**src/rtl/rename_unit_pkg.sv**
```systemverilog
// Shared types for the Qu register-rename stage. uop_t register fields are sized
// for the largest supported physical file; smaller configurations zero-extend.
package qu_rename;

  localparam int QU_LOG_RF_DEPTH = 32;
  localparam int QU_PHY_RF_DEPTH = 128;
  localparam int QU_LOG_ADDR_W   = $clog2(QU_LOG_RF_DEPTH);
  localparam int QU_PHY_ADDR_W   = $clog2(QU_PHY_RF_DEPTH);
  localparam int QU_PAYLOAD_W    = 16;

  typedef logic [QU_PHY_ADDR_W-1:0] phy_addr_t;
  typedef logic [QU_LOG_ADDR_W-1:0] log_addr_t;

  localparam phy_addr_t PHY_ZERO = '0;

  typedef struct packed {
    logic [QU_PAYLOAD_W-1:0] payload;
    logic                    rd_valid;
    logic                    rs1_valid;
    logic                    rs2_valid;
    phy_addr_t               rd;
    phy_addr_t               rs1;
    phy_addr_t               rs2;
  } uop_t;

endpackage

```
**src/rtl/rename_free_list.sv**
```systemverilog
// Circular free list of physical registers with a speculative allocation head,
// a committed head, a tail fed by commits, and single-cycle flush restore.
module rename_free_list
  import qu_rename::*;
#(
  parameter int  LOG_RF_DEPTH      = QU_LOG_RF_DEPTH,
  parameter int  PHY_RF_DEPTH      = QU_PHY_RF_DEPTH,
  localparam int FL_DEPTH          = PHY_RF_DEPTH - LOG_RF_DEPTH,
  localparam int PTR_W             = $clog2(FL_DEPTH),
  localparam int CNT_W             = $clog2(FL_DEPTH + 1),
  localparam int PHY_RF_ADDR_WIDTH = $clog2(PHY_RF_DEPTH)
) (
  input  logic                         clk,
  input  logic                         rst_n,
  input  logic                         alloc_en,
  output logic [PHY_RF_ADDR_WIDTH-1:0] alloc_pd,
  input  logic                         commit_en,
  input  logic [PHY_RF_ADDR_WIDTH-1:0] commit_pd_old,
  input  logic                         flush,
  output logic [CNT_W-1:0]             free_count
);

  typedef logic [PTR_W-1:0]             ptr_t;
  typedef logic [PHY_RF_ADDR_WIDTH-1:0] pd_t;
  typedef logic [CNT_W-1:0]             cnt_t;

  localparam ptr_t PTR_LAST = ptr_t'(FL_DEPTH - 1);
  localparam cnt_t CNT_FULL = cnt_t'(FL_DEPTH);

  // Compare-and-reset keeps non-power-of-two depths wrapping correctly.
  function automatic ptr_t ptr_inc(input ptr_t p);
    return (p == PTR_LAST) ? '0 : p + ptr_t'(1);
  endfunction

  pd_t  fl_q [FL_DEPTH];
  pd_t  fl_d [FL_DEPTH];
  ptr_t spec_head_q, spec_head_d;
  ptr_t commit_head_q, commit_head_d;
  ptr_t tail_q, tail_d;
  cnt_t free_count_q, free_count_d;
  cnt_t used;

  always_comb begin
    fl_d          = fl_q;
    spec_head_d   = spec_head_q;
    commit_head_d = commit_head_q;
    tail_d        = tail_q;
    free_count_d  = free_count_q;
    used          = '0;
    if (commit_en) begin
      fl_d[tail_q]  = commit_pd_old;
      tail_d        = ptr_inc(tail_q);
      commit_head_d = ptr_inc(commit_head_q);
    end
    if (flush) begin
      // Restore to the committed view, including this cycle's commit.
      spec_head_d = commit_head_d;
      if (tail_d >= commit_head_d)
        used = cnt_t'(tail_d) - cnt_t'(commit_head_d);
      else
        used = CNT_FULL - (cnt_t'(commit_head_d) - cnt_t'(tail_d));
      free_count_d = CNT_FULL - used;
    end else begin
      if (alloc_en)
        spec_head_d = ptr_inc(spec_head_q);
      free_count_d = free_count_q + cnt_t'(commit_en) - cnt_t'(alloc_en);
    end
  end

  always_ff @(posedge clk) begin
    if (!rst_n) begin
      for (int i = 0; i < FL_DEPTH; i++)
        fl_q[i] <= pd_t'(LOG_RF_DEPTH + i);
      spec_head_q   <= '0;
      commit_head_q <= '0;
      tail_q        <= '0;
      free_count_q  <= CNT_FULL;
    end else begin
      fl_q          <= fl_d;
      spec_head_q   <= spec_head_d;
      commit_head_q <= commit_head_d;
      tail_q        <= tail_d;
      free_count_q  <= free_count_d;
    end
  end

  assign alloc_pd   = fl_q[spec_head_q];
  assign free_count = free_count_q;

  // A commit with nothing in flight would push the tail past the committed head.
  a_no_tail_overrun: assert property (@(posedge clk) disable iff (!rst_n)
    !(commit_en && !alloc_en && free_count_q == CNT_FULL));

endmodule

```
**src/rtl/rename_unit.sv**
```systemverilog
// Register-rename stage: speculative and committed RATs, valid/ready handshake,
// one-deep output register, commit-driven freeing and single-cycle flush.
module rename_unit
  import qu_rename::*;
#(
  parameter int  LOG_RF_DEPTH      = QU_LOG_RF_DEPTH,
  parameter int  PHY_RF_DEPTH      = QU_PHY_RF_DEPTH,
  localparam int FL_DEPTH          = PHY_RF_DEPTH - LOG_RF_DEPTH,
  localparam int LOG_RF_ADDR_WIDTH = $clog2(LOG_RF_DEPTH),
  localparam int PHY_RF_ADDR_WIDTH = $clog2(PHY_RF_DEPTH),
  localparam int CNT_W             = $clog2(FL_DEPTH + 1)
) (
  input  logic                         clk,
  input  logic                         rst_n,
  input  logic                         in_valid,
  output logic                         in_ready,
  input  uop_t                         uop_in,
  output logic                         out_valid,
  input  logic                         out_ready,
  output uop_t                         uop_out,
  output logic [PHY_RF_ADDR_WIDTH-1:0] pd_old,
  input  logic                         commit_en,
  input  logic [LOG_RF_ADDR_WIDTH-1:0] commit_rd,
  input  logic [PHY_RF_ADDR_WIDTH-1:0] commit_pd,
  input  logic [PHY_RF_ADDR_WIDTH-1:0] commit_pd_old,
  input  logic                         flush,
  output logic                         busy_table_wr_en,
  output logic [PHY_RF_ADDR_WIDTH-1:0] busy_table_wr_addr,
  output logic                         busy_table_data_out
);

  typedef logic [PHY_RF_ADDR_WIDTH-1:0] pd_t;
  typedef logic [LOG_RF_ADDR_WIDTH-1:0] lr_t;

  pd_t  spec_rat_q   [LOG_RF_DEPTH];
  pd_t  spec_rat_d   [LOG_RF_DEPTH];
  pd_t  commit_rat_q [LOG_RF_DEPTH];
  pd_t  commit_rat_d [LOG_RF_DEPTH];
  logic out_valid_q, out_valid_d;
  uop_t uop_q, uop_d;
  pd_t  pd_old_q, pd_old_d;

  logic             accept;
  logic             alloc_en;
  logic             commit_valid;
  pd_t              alloc_pd;
  logic [CNT_W-1:0] free_count;
  lr_t              rd_log, rs1_log, rs2_log;

  assign rd_log  = lr_t'(uop_in.rd);
  assign rs1_log = lr_t'(uop_in.rs1);
  assign rs2_log = lr_t'(uop_in.rs2);

  assign in_ready     = rst_n && !flush && (!out_valid_q || out_ready) && (free_count != '0);
  assign accept       = in_valid && in_ready;
  assign alloc_en     = accept && uop_in.rd_valid && (uop_in.rd != PHY_ZERO);
  assign commit_valid = commit_en && (commit_rd != '0);

  rename_free_list #(
    .LOG_RF_DEPTH (LOG_RF_DEPTH),
    .PHY_RF_DEPTH (PHY_RF_DEPTH)
  ) u_free_list (
    .clk           (clk),
    .rst_n         (rst_n),
    .alloc_en      (alloc_en),
    .alloc_pd      (alloc_pd),
    .commit_en     (commit_valid),
    .commit_pd_old (commit_pd_old),
    .flush         (flush),
    .free_count    (free_count)
  );

  always_comb begin
    spec_rat_d   = spec_rat_q;
    commit_rat_d = commit_rat_q;
    out_valid_d  = out_valid_q;
    uop_d        = uop_q;
    pd_old_d     = pd_old_q;
    if (commit_valid)
      commit_rat_d[commit_rd] = commit_pd;
    if (flush) begin
      spec_rat_d  = commit_rat_d;
      out_valid_d = 1'b0;
    end else if (accept) begin
      // Sources read the pre-update map, so rs == rd sees the old mapping.
      uop_d = uop_in;
      if (uop_in.rs1_valid)
        uop_d.rs1 = phy_addr_t'(spec_rat_q[rs1_log]);
      if (uop_in.rs2_valid)
        uop_d.rs2 = phy_addr_t'(spec_rat_q[rs2_log]);
      uop_d.rd = PHY_ZERO;
      pd_old_d = '0;
      if (alloc_en) begin
        uop_d.rd           = phy_addr_t'(alloc_pd);
        pd_old_d           = spec_rat_q[rd_log];
        spec_rat_d[rd_log] = alloc_pd;
      end
      out_valid_d = 1'b1;
    end else if (out_ready) begin
      out_valid_d = 1'b0;
    end
  end

  always_ff @(posedge clk) begin
    if (!rst_n) begin
      for (int i = 0; i < LOG_RF_DEPTH; i++) begin
        spec_rat_q[i]   <= pd_t'(i);
        commit_rat_q[i] <= pd_t'(i);
      end
      out_valid_q <= 1'b0;
      uop_q       <= '0;
      pd_old_q    <= '0;
    end else begin
      spec_rat_q   <= spec_rat_d;
      commit_rat_q <= commit_rat_d;
      out_valid_q  <= out_valid_d;
      uop_q        <= uop_d;
      pd_old_q     <= pd_old_d;
    end
  end

  assign out_valid           = out_valid_q;
  assign uop_out             = uop_q;
  assign pd_old              = pd_old_q;
  assign busy_table_wr_en    = alloc_en;
  assign busy_table_wr_addr  = alloc_en ? alloc_pd : '0;
  assign busy_table_data_out = 1'b1;

endmodule

```
**config.mk**
```make
export PLATFORM = asap7
export DESIGN_NAME = rename_unit
export DESIGN_NICKNAME = d
export VERILOG_FILES = /design/src/rtl/rename_unit_pkg.sv /design/src/rtl/rename_free_list.sv /design/src/rtl/rename_unit.sv
export SDC_FILE = /design/constraint.sdc
export NUM_CORES = 2
export LEC_CHECK = 0
export BUFFER_PORTS_ARGS = -buffer_cell BUFx2_ASAP7_75t_R
export CAP_MARGIN = 0
export CORE_UTILIZATION = 42
export CORNER = BC
export CTS_CLUSTER_SIZE = 24
export DETAILED_ROUTE_END_ITERATION = 7
export PLACE_DENSITY = 0.7
export SLEW_MARGIN = 20
export SYNTH_ARGS = -nofsm -noshare
export SYNTH_HDL_FRONTEND = slang
export SYNTH_SLANG_ARGS = --single-unit
```
**constraint.sdc**
```tcl
# times in ps, capacitances in fF
create_clock -name clk -period 837 [get_ports clk]
set_input_delay 83.7 -clock clk [delete_from_list [all_inputs] [get_ports clk]]
set_output_delay 83.7 -clock clk [all_outputs]
set_load 0.5 [all_outputs]
```
**asap7_excerpts/config.mk**
```make
# Some lines of asap7/config.mk
# A value set with ?= is a default, which the design's own settings replace.
export DONT_USE_CELLS          = *x1p*_ASAP7* *xp*_ASAP7*
export DONT_USE_CELLS          += SDF* ICG*
export PLACE_DENSITY ?= 0.60
export MIN_ROUTING_LAYER       ?= M2
export MIN_CLK_ROUTING_LAYER   ?= M4
export MAX_ROUTING_LAYER       ?= M7
```
**asap7_excerpts/tech.lef**
```lef
# Some lines of asap7/lef/asap7_tech_1x_201209.lef
LAYER M2
  TYPE ROUTING ;
  DIRECTION HORIZONTAL ;
  WIDTH 0.018 ;
  PITCH 0.045 0.036 ;
END M2
LAYER M3
  TYPE ROUTING ;
  DIRECTION VERTICAL ;
  PITCH 0.036 ;
  WIDTH 0.018 ;
END M3
LAYER M4
  TYPE ROUTING ;
  DIRECTION HORIZONTAL ;
  PITCH 0.048 ;
  WIDTH 0.024 ;
END M4
LAYER M5
  TYPE ROUTING ;
  DIRECTION VERTICAL ;
  PITCH 0.048 ;
  WIDTH 0.024 ;
END M5
LAYER M6
  TYPE ROUTING ;
  DIRECTION HORIZONTAL ;
  PITCH 0.064 ;
  WIDTH 0.032 ;
END M6
LAYER M7
  TYPE ROUTING ;
  DIRECTION VERTICAL ;
  PITCH 0.064 ;
  WIDTH 0.032 ;
  TYPE ROUTING ;
  DIRECTION VERTICAL ;
END M7
# Some lines of asap7/lef/asap7sc7p5t_28_R_1x_220121a.lef
SITE asap7sc7p5t
  CLASS CORE ;
  SIZE 0.054 BY 0.270 ;
END asap7sc7p5t
```
**asap7_excerpts/setRC.tcl**
```tcl
# Some lines of asap7/setRC.tcl
# Resistance in kohm and capacitance in fF, per um of wire. Final timing uses extracted values instead.
set_layer_rc -layer M2 -resistance 4.62311E-02 -capacitance 1.84542E-01
set_layer_rc -layer M3 -resistance 3.63251E-02 -capacitance 1.53955E-01
set_layer_rc -layer M4 -resistance 2.03083E-02 -capacitance 1.89434E-01
set_layer_rc -layer M5 -resistance 1.93005E-02 -capacitance 1.71593E-01
set_layer_rc -layer M6 -resistance 1.18619E-02 -capacitance 1.76146E-01
set_layer_rc -layer M7 -resistance 1.25311E-02 -capacitance 1.47030E-01
set_wire_rc -signal -resistance 3.23151E-02 -capacitance 1.73323E-01
set_wire_rc -clock -resistance 5.13971E-02 -capacitance 1.44549E-01
```
**asap7_excerpts/cells.lib**
```liberty
/* Parts of the Liberty data used for synthesis and timing (excerpt, values as in the source). It
   holds, for a selection of cell families, the type with the most instances after synthesis. Some
   cells of the worst setup path after layout are included. Some of that path's arcs have their
   delay table, with only the index points near the path's slews and loads. Of an arc's conditions,
   only those that set its delay on the path are kept. All files have the units and conditions of
   the first. Other cells, attributes and tables are omitted. */
/* asap7/lib/NLDM/asap7sc7p5t_INVBUF_RVT_FF_nldm_220122.lib.gz */
library (asap7sc7p5t_INVBUF_RVT_FF_nldm_211120) {
  delay_model : table_lookup;
  capacitive_load_unit (1,ff);
  leakage_power_unit : "1pW";
  time_unit : "1ps";
  voltage_unit : "1V";
  nom_temperature : 0;
  nom_voltage : 0.77;
  operating_conditions (PVT_0P77V_0C) {
    process : 1;
    temperature : 0;
    voltage : 0.77;
  }
  lu_table_template (delay_template_7x7_x1) {
    variable_1 : input_net_transition;
    variable_2 : total_output_net_capacitance;
  }
  cell (BUFx3_ASAP7_75t_R) {
    area : 0.08748;
    pin (Y) {
      direction : output;
      function : "A";
      timing () {
        related_pin : "A";
        timing_sense : positive_unate;
        timing_type : combinational;
        cell_fall (delay_template_7x7_x1) {
          index_1 ("80, 160, 320");
          index_2 ("23.04, 46.08");
          values ( \
            "47.0131, 64.9496", \
            "56.6964, 74.5096", \
            "71.0156, 88.8578" \
          );
        }
      }
    }
    pin (A) {
      direction : input;
      capacitance : 0.693513;
      rise_capacitance : 0.693366;
      fall_capacitance : 0.693513;
    }
  }
}
/* asap7/lib/NLDM/asap7sc7p5t_OA_RVT_FF_nldm_211120.lib.gz */
library (asap7sc7p5t_OA_RVT_FF_nldm_211120) {
  lu_table_template (delay_template_7x7_x1) {
    variable_1 : input_net_transition;
    variable_2 : total_output_net_capacitance;
  }
  cell (OA211x2_ASAP7_75t_R) {
    area : 0.11664;
    leakage_power () {
      value : 109.87;
    }
    pin (Y) {
      direction : output;
      function : "(A1 * B * C) + (A2 * B * C)";
      timing () {
        related_pin : "B";
        timing_sense : positive_unate;
        timing_type : combinational;
        when : "(A1 * A2 * C)";
        cell_fall (delay_template_7x7_x1) {
          index_1 ("10, 20, 40, 80, 160");
          index_2 ("1.44, 2.88, 5.76");
          values ( \
            "27.1545, 30.0301, 34.6137", \
            "30.2822, 33.1619, 37.7473", \
            "37.2423, 40.0897, 44.6696", \
            "48.6831, 51.7503, 56.5542", \
            "65.2794, 68.6959, 73.9071" \
          );
        }
      }
    }
    pin (A1) {
      direction : input;
      capacitance : 0.541166;
      rise_capacitance : 0.536639;
      fall_capacitance : 0.541166;
    }
    pin (A2) {
      direction : input;
      capacitance : 0.570419;
      rise_capacitance : 0.570067;
      fall_capacitance : 0.570419;
    }
    pin (B) {
      direction : input;
      capacitance : 0.437017;
      rise_capacitance : 0.437017;
      fall_capacitance : 0.430291;
    }
    pin (C) {
      direction : input;
      capacitance : 0.447261;
      rise_capacitance : 0.447261;
      fall_capacitance : 0.439142;
    }
  }
}
/* asap7/lib/NLDM/asap7sc7p5t_SIMPLE_RVT_FF_nldm_211120.lib.gz */
library (asap7sc7p5t_SIMPLE_RVT_FF_nldm_250407) {
  lu_table_template (delay_template_7x7) {
    variable_1 : input_net_transition;
    variable_2 : total_output_net_capacitance;
  }
  cell (AND2x2_ASAP7_75t_R) {
    area : 0.08748;
    pin (Y) {
      direction : output;
      function : "(A * B)";
      timing () {
        related_pin : "B";
        timing_sense : positive_unate;
        timing_type : combinational;
        cell_fall (delay_template_7x7) {
          index_1 ("80, 160");
          index_2 ("5.76, 11.52");
          values ( \
            "37.0757, 44.2087", \
            "47.404, 54.7516" \
          );
        }
      }
    }
    pin (A) {
      direction : input;
      capacitance : 0.565527;
      rise_capacitance : 0.565527;
      fall_capacitance : 0.554236;
    }
    pin (B) {
      direction : input;
      capacitance : 0.577011;
      rise_capacitance : 0.576139;
      fall_capacitance : 0.577011;
    }
  }
  cell (NAND2x1_ASAP7_75t_R) {
    area : 0.08748;
    cell_leakage_power : 73.0228;
    leakage_power () {
      value : 73.0228;
    }
    pin (Y) {
      direction : output;
      function : "(!A) + (!B)";
    }
    pin (A) {
      direction : input;
      capacitance : 1.07898;
      rise_capacitance : 1.07898;
      fall_capacitance : 1.04531;
    }
    pin (B) {
      direction : input;
      capacitance : 1.08055;
      rise_capacitance : 1.07894;
      fall_capacitance : 1.08055;
    }
  }
  cell (OR3x1_ASAP7_75t_R) {
    area : 0.08748;
    pin (Y) {
      direction : output;
      function : "(A) + (B) + (C)";
      timing () {
        related_pin : "B";
        timing_sense : positive_unate;
        timing_type : combinational;
        cell_fall (delay_template_7x7) {
          index_1 ("10, 20");
          index_2 ("0.72, 1.44");
          values ( \
            "20.2748, 22.8326", \
            "22.4748, 25.0305" \
          );
        }
      }
    }
    pin (A) {
      direction : input;
      capacitance : 0.653695;
      rise_capacitance : 0.653695;
      fall_capacitance : 0.652467;
    }
    pin (B) {
      direction : input;
      capacitance : 0.613187;
      rise_capacitance : 0.60146;
      fall_capacitance : 0.613187;
    }
    pin (C) {
      direction : input;
      capacitance : 0.646268;
      rise_capacitance : 0.633163;
      fall_capacitance : 0.646268;
    }
  }
}
/* asap7/lib/NLDM/asap7sc7p5t_SEQ_RVT_FF_nldm_220123.lib */
library (asap7sc7p5t_SEQ_RVT_FF_nldm_220123) {
  lu_table_template (delay_template_7x7) {
    variable_1 : input_net_transition;
    variable_2 : total_output_net_capacitance;
  }
  cell (DFFHQNx1_ASAP7_75t_R) {
    area : 0.2916;
    leakage_power () {
      value : 150.698;
    }
    pin (QN) {
      direction : output;
      function : "IQN";
    }
    pin (CLK) {
      direction : input;
      capacitance : 0.52201;
      rise_capacitance : 0.517449;
      fall_capacitance : 0.52201;
    }
    pin (D) {
      direction : input;
      capacitance : 0.62135;
      rise_capacitance : 0.62135;
      fall_capacitance : 0.619256;
    }
    ff (IQN,IQNN) {
      clocked_on : "CLK";
      next_state : "!D";
    }
  }
  cell (DFFHQNx3_ASAP7_75t_R) {
    area : 0.32076;
    pin (QN) {
      direction : output;
      function : "IQN";
      timing () {
        related_pin : "CLK";
        timing_sense : non_unate;
        timing_type : rising_edge;
        cell_rise (delay_template_7x7) {
          index_1 ("5, 10, 20");
          index_2 ("46.08, 92.16");
          values ( \
            "95.5614, 136.996", \
            "97.1546, 138.587", \
            "99.7151, 141.156" \
          );
        }
      }
    }
    pin (CLK) {
      direction : input;
      capacitance : 0.522174;
      rise_capacitance : 0.518012;
      fall_capacitance : 0.522174;
    }
    pin (D) {
      direction : input;
      capacitance : 0.621641;
      rise_capacitance : 0.621641;
      fall_capacitance : 0.619516;
    }
    ff (IQN,IQNN) {
      clocked_on : "CLK";
      next_state : "!D";
    }
  }
}
```
---- Cells and area after synthesis, for the excerpt's cell types ----
instances and area
  cell              count  area (µm²)
  NAND2x1           1438   125.796
  DFFHQNx1          1189   346.712
  OA211x2           1115   130.054
  OR3x1             494    43.215
  AND2x2            170    14.872
  BUFx3             6      0.525
  other types (33)  3681   303.512
  all cells         8093   964.686

---- Slew, load and delay along the final worst setup path ----
Loads are pin plus wire capacitance. Wire resistance can move a delay away from a plain table lookup.
start of the path
  kind .................................... register to output
  launch clock arrival .................... 83.0 ps
arc by arc
  cell      arc        edge in and out  input wire delay (ps)  input transition (ps)  fanout  load (fF)  cell delay (ps)  output arrival (ps)
  DFFHQNx3  CLK -> QN  rise -> rise     0.0                    13.9                   58      52.88      84.8             167.8
  INVx3     A -> Y     rise -> fall     38.0                   174.1                  47      37.71      63.9             269.7
  BUFx3     A -> Y     fall -> fall     19.3                   131.4                  54      40.28      48.5             337.5
  OA211x2   B -> Y     fall -> fall     30.2                   120.4                  1       0.74       55.5             423.2
  OR3x1     B -> Y     fall -> fall     0.0                    12.5                   1       0.56       20.2             443.4
  OA211x2   B -> Y     fall -> fall     0.0                    10.6                   1       0.83       26.1             469.6
  OR3x1     C -> Y     fall -> fall     0.1                    9.7                    1       1.29       22.5             492.2
  AO32x1    A3 -> Y    fall -> fall     0.2                    13.4                   15      23.28      68.7             561.1
  AND2x2    B -> Y     fall -> fall     14.6                   139.1                  6       7.52       46.5             622.2
  BUFx2     A -> Y     fall -> fall     0.9                    26.1                   1       1.08       19.0             642.1
end of the path
  data arrival time ....................... 642.3 ps
  required time ........................... 753.3 ps
  setup slack ............................. 111.0 ps

==> results.toml <==
[worst_setup_path]
crit_path_start = "u_free_list.spec_head_q[1]$_SDFFE_PN0P_"
cp_slowest_cell = "DFFHQNx3"
r2r_setup_slack_ps = 203
cp.required_ps = 753
r2r_end = "spec_rat_q[89]$_SDFFE_PN0P_"
cp_cell_sequence = "INVx3 -> BUFx3 -> OA211x2 -> OR3x1 -> OA211x2 -> OR3x1 -> AO32x1 -> AND2x2 -> BUFx2"
crit_type = "flop to output pin"
worst_setup_path_start_kind = "flop"
cp.arrival_ps = 642
critPathCapture = "busy_table_wr_addr[3]"
cp_slowest_stage_delay_ps = 85
reg2regPathDepth = 9
regToRegStartpoint = "u_free_list.spec_head_q[1]$_SDFFE_PN0P_"
worst-path-max-fanout = 58
cp-end-kind = "output pin"

[synth]
synth.avg_cell_area_sq_um = 0.119
ys_seq_area_share_pct = 35.9
synth_cell_types = 39
synth_nets = 8159
synthArstFlopShare_pct = 0
synth-main-ff-cell = "DFFHQNx1"
synth-seq-cells = 1189
synthCells = 8093
syn_area_sq_um = 965
yosysWarnings = 1

[route]
wl_m3_mm = 12.7
wirelength_m2_mm = 9.08
first_pass_iters = 5
routedWlPerCell_um = 3.24
viasPerCell = 9.07
drtIter0Drc = 2321
route.vias.total = 73100
m4_length_mm = 3.60
antenna_left = 0
drc = 0
routed_wl_mm = 26.1

[floorplan]
fp.dieW_um = 49.9
row_count = 177
die-area_sq_um = 2490
io_pins = 123
start_util_pct = 42.1
die_y_um = 49.9
core_area_sq_um = 2290

[layout]
drive_gt1_share_pct = 28.2
final_cell_mix = "NAND2x1, DFFHQNx1, OA211x2"
fin_nets = 7626
finalCoreUtilization_pct = 42.5
area_growth_pct = 0.914
mostFrequentLayoutCell = "NAND2x1"
antennaDiodeCount = 0

[clock_tree]
h-tree-depth = 2
clock_latency_ps = 90
path_clk_slew_ps = 14
holdBufCountCts = 0
clockBufferDepth = 3
ctsResizeCount = 0
cts_root_buf = "BUFx16f"
cts.sinks = 1189
cts_tree = "done"
cts_made_buffers = 61
postCtsSetupBuffers = 0

[timing]
fin_skew_ps = 18.5
fmax_ghz = 1.38
rsz0062_at_grt = "false"
hold_viol_final = 0
fin_tns_setup_ps = 0
finalCritPeriodShare_pct = 86.7
setup_viol = 0
relSlewSlack_pct = 14.6
min_period_ps = 726
drv_slew = 0
worst_pin_slew_ps = 273

[pwr]
ir_drop_uv = 3450
leakage_nw = 661
finalPower_mw = 4.91
p_per_area_nw_per_um2 = 5040

[global_route]
grt_pass1_vias = 61500
grt_pass1_wl_mm = 37.5
track_usage_pct = 11.9
grt_overflow = 0
grt_start_max_net_pins = 172

[worst_hold_path]
hold_path_class = "input pin to flop"
min_path_cells = 2

[placed_design]
dp_hpwl_mm = 15.9
port_buffers = 121
gp_congestion = 0.609

[flow_run]
maxCapViolCount = 0

[run_status]
status = "complete, no violations"
-- worst max-delay path: cells and delay by family (launching register included) --
kind / cells / cell delay (ps)
flops: 1 / 85
buf+inv: 3 / 131
compound gates: 3 / 150
simple gates: 3 / 89
-- cell type report --
type | count | area, sq um
Clock inverter | 12 | 2.45
Tie cell | 1 | 0.0437
Clock buffer | 100 | 32.5
Timing Repair Buffer | 206 | 19.5
Tap cell | 443 | 12.9
Fill cell | 10800 | 1320
Sequential cell | 1189 | 347
Multi-Input combinational cell | 5502 | 533
Inverter | 599 | 26.3
-- metrics by stage --
step                cell area (sq um)  instances  hold WS (ps)  setup slack, ps
floorplan                         965       8093          39.1              383
global placement                  936       7931          40.5              248
detailed placement                936       7931          41.9              245
CTS                               971       8043          10.2              143
global route                      974       8052          18.1              105
finish                            974       8052          24.3              111
-- synthesized netlist by cell type (all sizes together) (2+ instances only) --
master | number | area share (%)
AND2 | 171 | 1.6
AND3 | 206 | 1.9
AND4 | 10 | 0.11
AND5 | 5 | 0.060
AO21 | 945 | 8.6
AO211 | 4 | 0.097
AO22 | 9 | 0.12
AO221 | 131 | 2.0
AO32 | 10 | 0.12
AOI21 | 76 | 0.92
AOI22 | 2 | 0.030
BUF | 802 | 6.1
DFFHQN | 1189 | 36
INV | 599 | 2.7
NAND2 | 1438 | 13
NOR2 | 292 | 2.6
NOR3 | 3 | 0.050
OA21 | 193 | 2.0
OA211 | 1115 | 13
OA33 | 4 | 0.060
OAI21 | 27 | 0.33
OR2 | 300 | 2.7
OR3 | 494 | 4.5
OR4 | 15 | 0.16
OR5 | 13 | 0.16
XNOR2 | 28 | 0.47
XOR2 | 4 | 0.067
-- state kept, by name, summed over array words and instances (netlist names) --
signal,count
u_free_list.fl_q,672
u_free_list.tail_q,7
u_free_list.spec_head_q,7
u_free_list.commit_head_q,7
u_free_list.free_count,7
spec_rat_q,224
out_valid,1
commit_rat_q,217
uop_out,40
pd_old,7
-- how the worst min path moves through the flow --
stage                                             from                            endpoint
floorplan           u_free_list.fl_q[507]$_SDFFE_PN0P_  u_free_list.fl_q[507]$_SDFFE_PN0P_
global placement    u_free_list.fl_q[507]$_SDFFE_PN0P_  u_free_list.fl_q[507]$_SDFFE_PN0P_
detailed placement  u_free_list.fl_q[507]$_SDFFE_PN0P_  u_free_list.fl_q[507]$_SDFFE_PN0P_
CTS                                         uop_in[25]            uop_out[25]$_SDFFE_PN0P_
global route                                uop_in[25]            uop_out[25]$_SDFFE_PN0P_
finish                                      uop_in[30]            uop_out[30]$_SDFFE_PN0P_
-- where the power goes --
group	total [mW]	internal [mW]	leakage [nW]	switching, mW
clock	1.98	1.17	34.4	0.814
sequential	2.22	2.18	175	0.0411
combinational	0.707	0.293	452	0.414
total	4.91	3.64	661	1.27
-- routing by layer --
metal	GRT usage [%]	vias to the layer above	share of wire (%)
M3	24.5	5964	49
M4	3.34	459	14
M5	2.29	18	2.8
M7	0	-	0.0077
M6	0	4	0.019
M2	27.9	40000	35
M1	-	26600	-
-- cell families after synthesis --
group	Yosys count	share of synthesized area, %
simple gates	2948	26.9
compound gates	2520	27.8
buf+inv	1401	8.80
flops	1189	35.9
xor+xnor	32	0.532
fa+ha+maj	2	0.0348
other cells	1	0.00453
Note: power is estimated with default switching activity, not from simulation.
